File: config.mk
export PLATFORM = ihp-sg13g2
export DESIGN_NAME = shift_unit_arbiter
export DESIGN_NICKNAME = d
export VERILOG_FILES = /design/src/rtl/shift_pkg.sv /design/src/rtl/shift_core.sv /design/src/rtl/shift_unit_arbiter.sv
export SDC_FILE = /design/constraint.sdc
export NUM_CORES = 1
export LEC_CHECK = 0
export ABC_CLOCK_PERIOD_IN_PS = 3600
export BUFFER_PORTS_ARGS = -buffer_cell sg13g2_buf_2
export CORE_UTILIZATION = 55
export DETAILED_ROUTE_END_ITERATION = 10
export GPL_TIMING_DRIVEN = 0
export PLACE_DENSITY_LB_ADDON = 0.12
export SETUP_SLACK_MARGIN = 0.15
export SYNTH_ARGS = -nofsm -noshare
export SYNTH_HDL_FRONTEND = slang
export SYNTH_HIERARCHICAL = 1
export SYNTH_SLANG_ARGS = --single-unit
File: constraint.sdc
create_clock -name clock -period 3.6 [get_ports clock]
set_input_delay 0.36 -clock clock [delete_from_list [all_inputs] [get_ports clock]]
set_output_delay 0.36 -clock clock [all_outputs]
set_load 0.02 [all_outputs]
File: src/rtl/shift_pkg.sv
// Shared definitions for the shift unit arbiter:
// operation encodings, datapath widths and the operand bundle.
package shift_pkg;

    localparam int WIDTH   = 32;
    localparam int SHAMT_W = 5;

    localparam logic [1:0] SH_OP_SLL  = 2'b00;
    localparam logic [1:0] SH_OP_SRL  = 2'b01;
    localparam logic [1:0] SH_OP_SRA  = 2'b10;
    localparam logic [1:0] SH_OP_PASS = 2'b11;

    typedef struct packed {
        logic [WIDTH-1:0]   a;
        logic [SHAMT_W-1:0] shamt;
        logic [1:0]         op;
    } sh_req_t;

endpackage

File: src/rtl/shift_core.sv
// Combinational logarithmic barrel shifter: one 2:1 mux stage per
// shamt bit, largest distance first, fill bit chosen by the op.
module shift_core
    import shift_pkg::*;
(
    input  logic [WIDTH-1:0]   a,
    input  logic [SHAMT_W-1:0] shamt,
    input  logic [1:0]         op,
    output logic [WIDTH-1:0]   y
);

    logic left;
    logic fill;

    assign left = (op == SH_OP_SLL);
    assign fill = (op == SH_OP_SRA) ? a[WIDTH-1] : 1'b0;

    for (genvar k = 0; k < SHAMT_W; k++) begin : g_stage
        localparam int N = 1 << (SHAMT_W - 1 - k);

        logic [WIDTH-1:0] x;
        logic [WIDTH-1:0] sl;
        logic [WIDTH-1:0] sr;
        logic [WIDTH-1:0] y;

        if (k == 0) begin : g_first
            assign x = a;
        end else begin : g_next
            assign x = g_stage[k-1].y;
        end

        assign sl = {x[WIDTH-1-N:0], {N{1'b0}}};
        assign sr = {{N{fill}}, x[WIDTH-1:N]};
        assign y  = shamt[SHAMT_W-1-k] ? (left ? sl : sr) : x;
    end

    assign y = (op == SH_OP_PASS) ? a : g_stage[SHAMT_W-1].y;

endmodule

File: src/rtl/shift_unit_arbiter.sv
// Round-robin arbiter sharing one barrel shifter between NREQ requesters;
// registered, id-tagged result with a valid/ready response handshake.
module shift_unit_arbiter #(
    parameter int WIDTH   = shift_pkg::WIDTH,
    parameter int SHAMT_W = shift_pkg::SHAMT_W,
    parameter int NREQ    = 2,
    parameter int ID_W    = 2
) (
    input  logic                    clock,
    input  logic                    reset_n,
    input  logic [NREQ-1:0]         req_valid,
    output logic [NREQ-1:0]         req_ready,
    input  logic [NREQ*WIDTH-1:0]   req_data,
    input  logic [NREQ*SHAMT_W-1:0] req_shamt,
    input  logic [NREQ*2-1:0]       req_op,
    output logic                    resp_valid,
    input  logic                    resp_ready,
    output logic [WIDTH-1:0]        resp_data,
    output logic [ID_W-1:0]         resp_id,
    output logic                    busy
);

    import shift_pkg::*;

    logic [ID_W-1:0]  last_grant;
    logic [NREQ-1:0]  grant;
    logic [ID_W-1:0]  gidx;
    logic             found;
    logic             accept_en;
    logic             transfer;
    sh_req_t          sel;
    logic [WIDTH-1:0] shift_y;

    assign accept_en = ~resp_valid | resp_ready;
    assign transfer  = accept_en & found;
    assign req_ready = accept_en ? grant : '0;
    assign busy      = resp_valid & ~resp_ready;

    // Two passes: indices above the last grant first, then wrap around.
    always_comb begin
        grant = '0;
        gidx  = '0;
        found = 1'b0;
        for (int i = 0; i < NREQ; i++) begin
            if (!found && req_valid[i] && (i > int'(last_grant))) begin
                found    = 1'b1;
                grant[i] = 1'b1;
                gidx     = ID_W'(i);
            end
        end
        for (int i = 0; i < NREQ; i++) begin
            if (!found && req_valid[i] && (i <= int'(last_grant))) begin
                found    = 1'b1;
                grant[i] = 1'b1;
                gidx     = ID_W'(i);
            end
        end
    end

    always_comb begin
        sel = '0;
        for (int i = 0; i < NREQ; i++) begin
            if (grant[i]) begin
                sel.a     = req_data[i*WIDTH +: WIDTH];
                sel.shamt = req_shamt[i*SHAMT_W +: SHAMT_W];
                sel.op    = req_op[i*2 +: 2];
            end
        end
    end

    shift_core u_core (
        .a     (sel.a),
        .shamt (sel.shamt),
        .op    (sel.op),
        .y     (shift_y)
    );

    always_ff @(posedge clock or negedge reset_n) begin
        if (!reset_n) begin
            resp_valid <= 1'b0;
            resp_data  <= '0;
            resp_id    <= '0;
            last_grant <= ID_W'(NREQ - 1);
        end else if (accept_en) begin
            resp_valid <= transfer;
            if (transfer) begin
                resp_data  <= shift_y;
                resp_id    <= gidx;
                last_grant <= gidx;
            end
        end
    end

endmodule

* Word-level counts from Yosys, hierarchy flattened
Cells that the tools add are included.
** Storage, ports and cells
- Output and inout bits :: 38
- Logic and storage cells :: 44
- Input port bits :: 83
- Flip-flop bits (word level) :: 37
** Operators by class
- Mux-type cells :: 23
- Bitwise operators :: 5
- Reduce and logical (&&, ||, !) cells :: 8
- Eq/ne operators :: 2
- $lt $le $gt $ge :: 2
** Operators by type and width (number)
- two-way mux 32 bit :: 11
- two-way mux 39 bit :: 2
- two-way mux 1 bit :: 8
- equality test 2 bit, second input constant :: 2
- logical AND 1 bit :: 4
- two-way mux 2 bit :: 2
- AND 1 bit :: 2
- greater-than comparator 1 x 2 -> 1 bit, first input constant :: 1
- less-or-equal comparator 1 x 2 -> 1 bit, first input constant :: 1
- zero test 1 bit :: 2
- zero test 2 bit :: 1
- inverter 1 bit :: 2
- AND reduction 2 bit :: 1
- OR 1 bit :: 1

* Longest topological paths before layout
Gate-level depths: netlist of the first run.
- Depth after elaboration :: 24
- Gate-level depth with buffers :: 20
- Mapped depth without buffers :: 12

* By module
Netlist of the first run, hierarchy kept.
** Modules (own cells, without submodules)
- shift_core :: area an instance 8687.2 µm², cells an instance 864, seq. area each 0.0 µm², instances 1
- shift_unit_arbiter :: area an instance 3563.5 µm², cells an instance 219, seq. area each 1714.6 µm², instances 1

* Worst setup path after synthesis of the first run
No wires, ideal clock.
- Path kind :: in2reg
- Start point :: input port req_valid[0]
- End point :: register resp_data[17]
- Cell stages on the path :: 19
- Buffers on the path :: 7
- Data required time :: 3.478 ns
- Setup slack :: 1.231 ns
- Data arrival time :: 2.247 ns
- Library setup time :: 0.122 ns
- Cell sequence :: buf_4 > inv_1 > o21ai_1 > buf_1 > buf_2 > o21ai_1 > buf_16 > buf_16 > mux2_1 > a22oi_1 > buf_2 > a22oi_1 > buf_2 > a22oi_1 > nand4_1 > or2_1 > a221oi_1 > a22oi_1 > mux2_1
** RTL lines
- start, declared :: line shift_unit_arbiter.sv:11 : input logic [NREQ-1:0] req_valid,
- end signal, assigned :: line shift_unit_arbiter.sv:87 : resp_data <= shift_y;
- end, declared :: line shift_unit_arbiter.sv:18 : output logic [WIDTH-1:0] resp_data,

==> results of run 1 <==
[registers in the layout, summed over array words and instances (netlist names)]
signal / flops
last_grant: 1
resp_data: 32
resp_id: 1
resp_valid: 1
[cells in the mapped netlist, drive strengths merged, types with 24 or more instances]
| cell | instances |
|---|---|
| nor2 | 98 |
| dfrbpq | 35 |
| nand2b | 39 |
| mux2 | 71 |
| nand3 | 74 |
| a21oi | 86 |
| o21ai | 135 |
| a21o | 30 |
| nand2 | 84 |
| and2 | 24 |
| a221oi | 57 |
| inv | 75 |
| a22oi | 51 |
| nor3 | 36 |
| buf | 119 |
[metal layers]
metal   vias to the layer above  global-route usage, %  routed length [µm]
Metal1                     4333                      -                   -
Metal2                     4331                   38.5               16000
Metal3                     1220                   31.7               21300
Metal4                      329                   6.24                9620
Metal5                        -                   2.25                3100
[critical path: stages]
cell,delay [ps]
buf_4,90
inv_1,40
o21ai_1,80
buf_1,140
buf_2,120
buf_2,130
o21ai_1,110
buf_8,100
buf_1,180
inv_2,80
buf_1,200
buf_2,150
buf_1,200
buf_2,160
buf_1,230
a221oi_1,160
nor4_1,240
nor3_1,90
nor2_1,150
o21ai_1,80
or2_1,110
a22oi_1,100
mux2_1,120
[repair_timing]
action / CTS / global route
cloned: 0 / 0
resized for setup: 13 / 14
endpoints found under the setup margin: 32 / 32
setup buffers: 1 / 4
pin swaps: 1 / 7
[per-stage QoR]
stage,std cells,util (%)
2_1_floorplan,1083,-
5_1_grt,1317,65.6
4_1_cts,1313,65.2
3_3_place_gp,1201,60.7
3_5_place_dp,1298,63.9
6_report,1317,65.6
[how the worst max path moves through the flow]
stage                 startpoint       endpoint  slack, ps  cells past startpoint
global route        req_valid[0]  resp_data[29]        140                     25
floorplan           req_valid[0]  resp_data[17]       1230                     19
global placement    req_valid[0]   resp_data[3]        560                     17
detailed placement  req_valid[0]  resp_data[18]       -520                     25
finish              req_valid[0]  resp_data[30]        230                     23
CTS                 req_valid[0]  resp_data[29]         80                     25
[layout make-up]
cell class                 count  share of cell area, %
buffer                       119                   9.78
tie                            1                 0.0505
clock inverter                 5                  0.189
inverter                      75                   2.91
clock buffer                   9                   1.48
multi-input combinational    853                   60.7
sequential                    35                   11.9
timing repair buffer         220                   13.0
[cell families (layout without fill, tap and decap cells)]
group / Yosys count / in the layout
AO/OA/AOI/OAI: 359 / 359
other: 1 / 1
flip-flops: 35 / 35
AND/OR/NAND/NOR: 423 / 423
multiplexers: 71 / 71
buffers and inverters: 194 / 428
[layout by cell type, fill, tap and decap left out, drive strengths merged]
cell      n
and4      1
mux2     71
and3      9
or2      17
tielo     1
a21oi    86
nand2    84
a22oi    51
a221oi   57
nor4      9
a21o     30
dfrbpq   35
and2     24
nand3b    5
o21ai   135
buf     348
inv      80
nand4     7
nand3    74
nor3     36
nor2b    18
nand2b   39
nor2     98
or3       2
[power groups by stage]
stage / combinational, mW / clock [mW] / sequential [mW]
after floorplan: 0.956 / 0 / 0.857
after global placement: 1.57 / 0 / 0.776
after detailed placement: 1.64 / 0 / 0.781
after CTS: 1.65 / 0.300 / 0.777
after global routing: 1.82 / 0.315 / 0.787
final: 1.74 / 0.297 / 0.775
==> results.json, run 1 <==
{
  "switchingPower_mw": 1.23,
  "die_width_um": 184,
  "crit-reg2reg-launch": "last_grant[0]",
  "drt.antenna.violating_nets": 0,
  "synth_top_flop_cell": "dfrbpq_1",
  "critPathArrivalTime_ps": 3410,
  "start_kind": "primary input",
  "final_layout_size_suffix_gt1_share_pct": 18.5,
  "pins_over_slew_limit": 0,
  "criticalPathCategory": "primary input to flip-flop",
  "mappedNetlistNets": 1166,
  "area_contributors_post_synth": "dfrbpq_1 14%, mux2_1 10%, o21ai_1 10%, a221oi_1 6.8%, a21oi_1 6.4%",
  "detailroute.via_count": 10200,
  "maxSlewHeadroom_pct": 73.9,
  "timing.setup.tns_ps": 0,
  "overall_routed_net_length_mm": 50.0,
  "worst-slew-pin-transition_ps": 654,
  "critical_path_capture_point_type": "flip-flop",
  "io-pin-count": 121,
  "antenna-diode-count": 0,
  "number_of_max_fanout_violations_in_the_final_report": 0,
  "setup_viol": 0,
  "internal-power_mw": 1.58,
  "placementRows": 39,
  "synth_mux_area_share_pct": 10.5,
  "route.detailed.vias_per_inst": 7.75,
  "hp-start": "resp_id[0]",
  "final_critical_path_setup_slack_ps": 234,
  "finalHoldViolations": 0,
  "fillCellCount": 1234,
  "comb_power_share_pct": 61.8,
  "seqPwrFrac_pct": 27.6,
  "start_util_pct": 55.9,
  "fp.coreArea_um2": 21900,
  "clock_skew_ps": 3.06,
  "yosys.area_share.xor_xnor_pct": 0,
  "wire_length_of_the_first_global_routing_pass_mm": 72.0,
  "multi_input_area_um2": 8730,
  "design_power_total_mw": 2.81,
  "detailedPlacementHpwl_mm": 40.4,
  "hold_slack_ps": 295,
  "detailedRoute.firstPassIterationCount": 5,
  "achievable-frequency_mhz": 297,
  "grt_pass1_vias": 9525,
  "hold_buffers_post_cts": 0,
  "pre_cts_slack_ps": -516,
  "worst_hold_path_type": "flip-flop to flip-flop",
  "clk_pin_slew_worst_paths_ps": 30,
  "synth_largest_area_cell": "dfrbpq_1",
  "cts_buffers": 9,
  "ys_seq_area_share_pct": 14.0,
  "ff_latch_area_um2": 1710,
  "synth_comb_area_leader": "compound AO/OA/AOI/OAI gates",
  "synth.top_cell.area_share_pct": 14.0,
  "die-area_um2": 33900,
  "placedInstanceArea_um2": 14000,
  "rsz0062_at_grt": "true",
  "yosysWarnings": 4,
  "combined_area_of_all_synthesized_cells_um2": 12300,
  "clock_power_share_pct": 10.6,
  "reg2reg_slack_ps": 340,
  "outcome": "finished clean",
  "min_period_ps": 3370,
  "postSynthCellCount": 1083,
  "total_grt_overflow": 0,
  "synth_cell_type_count": 36,
  "static-leakage-power_nw": 551,
  "num-nets-final": 1397,
  "routed_wire_length_per_instance_um": 37.9,
  "max_cap_viol_count": 0,
  "worst-r2r-cell-count": 19,
  "critical_path.max_fanout": 8,
  "drc_errors": 0,
  "synth-seq-cells": 35,
  "area.growth.synth_to_final_pct": 17.4,
  "clock_tree.root_cell": "buf_8",
  "detailedRoute.firstIterationViolations": 1383,
  "tapcell.inserted": 0,
  "finalInstanceArea_um2": 14400,
  "power.switching_fraction_pct": 43.7,
  "timing.critical_path.required_ps": 3640,
  "cellPowerDensity_nw_per_um2": 195,
  "die_height_um": 184,
  "worstReg2RegEnd": "resp_data[1]",
  "portBuffers": 118,
  "clock_sink_count": 35,
  "htreeDepth": 3,
  "cts_buffer_depth": 2,
  "initial_antenna_violation_count": 0,
  "groute.usage.overall_pct": 19.4,
  "clk_latency_ps": 160,
  "area_fraction_in_and_or_nand_and_nor_cells_after_synthesis_pct": 29.8,
  "synth_compound_area_share_pct": 30.7,
  "layout_worst_path_cycle_share_pct": 93.5,
  "syn-mean-instance-area_um2": 11.3,
  "max-vdd-ir-drop_mv": 2.94,
  "grt_max_degree": 9,
  "worstHoldEndpoint": "resp_id[0]",
  "tritoncts": "done",
  "gp_routability_congestion": 0.745,
  "holdPathStages": 2
}
Note: power is estimated with default switching activity, not from simulation.
==> inputs of run 2 (changes only) <==
--- a/config.mk
+++ b/config.mk
@@ -10,7 +10,8 @@
 export CORE_UTILIZATION = 55
 export DETAILED_ROUTE_END_ITERATION = 10
 export GPL_TIMING_DRIVEN = 0
-export PLACE_DENSITY_LB_ADDON = 0.12
+export MAX_ROUTING_LAYER = Metal4
+export PLACE_DENSITY = 0.86
 export SETUP_SLACK_MARGIN = 0.15
 export SYNTH_ARGS = -nofsm -noshare
 export SYNTH_HDL_FRONTEND = slang
==> results.json, run 2 (synthesis results as in run 1) <==
{
  "detailroute.via_count": 10500,
  "largest_register_ff_count": 32,
  "drt.antenna.violating_nets": 0,
  "clk_pin_slew_worst_paths_ps": 30,
  "ff_latch_area_um2": 1710,
  "clk_latency_ps": 170,
  "htreeDepth": 3,
  "die_width_um": 184,
  "register_containing_the_most_flip_flops_in_the_final_layout": "resp_data",
  "detailedPlacementHpwl_mm": 40.6,
  "min_period_ps": 3440,
  "total_grt_overflow": 0,
  "tapcell.inserted": 0,
  "pins_over_slew_limit": 0,
  "static-leakage-power_nw": 564,
  "antenna-diode-count": 0,
  "timing.critical_path.required_ps": 3650,
  "drc_errors": 162,
  "area.growth.synth_to_final_pct": 17.6,
  "start_util_pct": 55.9,
  "metal2Wirelength_mm": 16.4,
  "finalHoldViolations": 0,
  "design_power_total_mw": 2.85,
  "achievable-frequency_mhz": 291,
  "hold_slack_ps": 297,
  "max-vdd-ir-drop_mv": 4.98,
  "violations_in_the_final_reports": "design-rule violations",
  "detailedRoute.firstPassIterationCount": 11,
  "layout.cells.most_common": "buf_2",
  "routed-wl-metal4_mm": 11.6,
  "clock_sink_count": 35,
  "maxSlewHeadroom_pct": 69.6,
  "start_kind": "primary input",
  "fp.coreArea_um2": 21900,
  "timing.setup.tns_ps": 0,
  "overall_routed_net_length_mm": 52.0,
  "portBuffers": 118,
  "fillCellCount": 1177,
  "route.detailed.vias_per_inst": 7.96,
  "worst-slew-pin-transition_ps": 761,
  "grt_max_degree": 9,
  "setup_viol": 0,
  "critical_path_capture_point_type": "flip-flop",
  "grt_pass1_vias": 9496,
  "initial_antenna_violation_count": 0,
  "outcome": "finished with violations",
  "clock_skew_ps": 3.59,
  "multi_input_area_um2": 8750,
  "hold_buffers_post_cts": 0,
  "placementRows": 39,
  "highest_count_cells_in_the_layout_ignoring_fill_and_taps": "169 x buf_2, 136 x buf_1, 135 x o21ai_1, 88 x nor2_1, 86 x a21oi_1",
  "critical_path.max_fanout": 8,
  "clock_tree.root_cell": "buf_8",
  "num-nets-final": 1400,
  "gp_routability_congestion": 0.945,
  "detailedRoute.firstIterationViolations": 2159,
  "critPathArrivalTime_ps": 3500,
  "cellPowerDensity_nw_per_um2": 198,
  "die-area_um2": 33900,
  "cts_buffer_depth": 2,
  "criticalPathCategory": "primary input to flip-flop",
  "tritoncts": "done",
  "cts_buffers": 9,
  "io-pin-count": 121,
  "layout.core_utilization_pct": 65.7,
  "final_layout_size_suffix_gt1_share_pct": 18.2,
  "rsz0062_at_grt": "true",
  "number_of_max_fanout_violations_in_the_final_report": 0,
  "routed_wire_length_per_instance_um": 39.4,
  "die_height_um": 184,
  "max_cap_viol_count": 0,
  "wire_length_of_the_first_global_routing_pass_mm": 74.2,
  "groute.usage.overall_pct": 27.6,
  "worst_hold_path_type": "flip-flop to flip-flop",
  "layout_worst_path_cycle_share_pct": 95.6,
  "metal3RoutedLength_mm": 23.9
}
## run 2: changes by cell type in the layout (fill, tap and decap cells not counted)
cell	previous run	this run
nand2_1	82	80
nand2_2	2	4
nor2_2	9	10
nor4_2	1	2
nor4_1	8	7
nor2_1	89	88
buf_4	21	20
buf_1	126	136
buf_2	175	169
## run 2: metrics by stage
stage          setup WS (ps)  cells  instance area, µm²
3_3_place_gp             663   1201               13300
2_1_floorplan           1230   1083               12300
3_5_place_dp            -435   1299               14000
4_1_cts                  164   1316               14300
5_1_grt                  117   1320               14400
6_report                 158   1320               14400
## run 2: layer usage
metal / GRT usage [%] / part of all wire [%] / vias to the layer above
Metal1: - / - / 4342
Metal2: 42.0 / 32 / 4519
Metal3: 33.7 / 46 / 1645
Metal4: 5.18 / 22 / 0
Metal5: - / 0 / -
## run 2: timing repair
item                       in CTS  in global routing
setup endpoints to repair      25                 31
pin swaps                       2                  5
setup buffers                   3                  4
gates resized for setup         9                 14
## run 2: worst max-delay path, stage by stage
cell	delay, ps
buf_2	80
nand2_1	100
buf_1	140
buf_1	190
nand3_1	120
o21ai_1	90
buf_8	120
buf_2	140
buf_8	110
buf_1	190
buf_2	160
buf_2	170
buf_4	150
buf_1	220
nand2_1	90
a21oi_1	90
nand2b_1	90
a21o_1	130
inv_1	30
nor3_1	160
a21oi_1	110
o21ai_1	270
mux2_1	160
## run 2: final timing paths
path	from	slack, ps	cells after the start	end
worst max register to register	last_grant[0]	230	22	resp_data[31]
worst min-delay path	resp_id[0]	300	2	resp_id[0]
worst min register to register	resp_id[0]	300	2	resp_id[0]
worst max-delay path	req_valid[1]	160	23	resp_data[31]
max in group asynchronous	reset_n	2550	4	resp_data[2]
min in group asynchronous	reset_n	690	3	resp_data[24]
## run 2: area by class of cell
type | instances | area share (%)
clock inverter | 5 | 0.189
sequential | 35 | 11.9
clock buffer | 9 | 1.47
buffer | 119 | 9.76
timing repair buffer | 223 | 13.0
inverter | 75 | 2.91
multi-input combinational | 853 | 60.7
tie | 1 | 0.0504
## run 2: power breakdown
group,total (mW),internal [mW],switching (mW)
registers,0.776,0.728,0.0485
clock network,0.298,0.187,0.111
logic,1.78,0.662,1.12
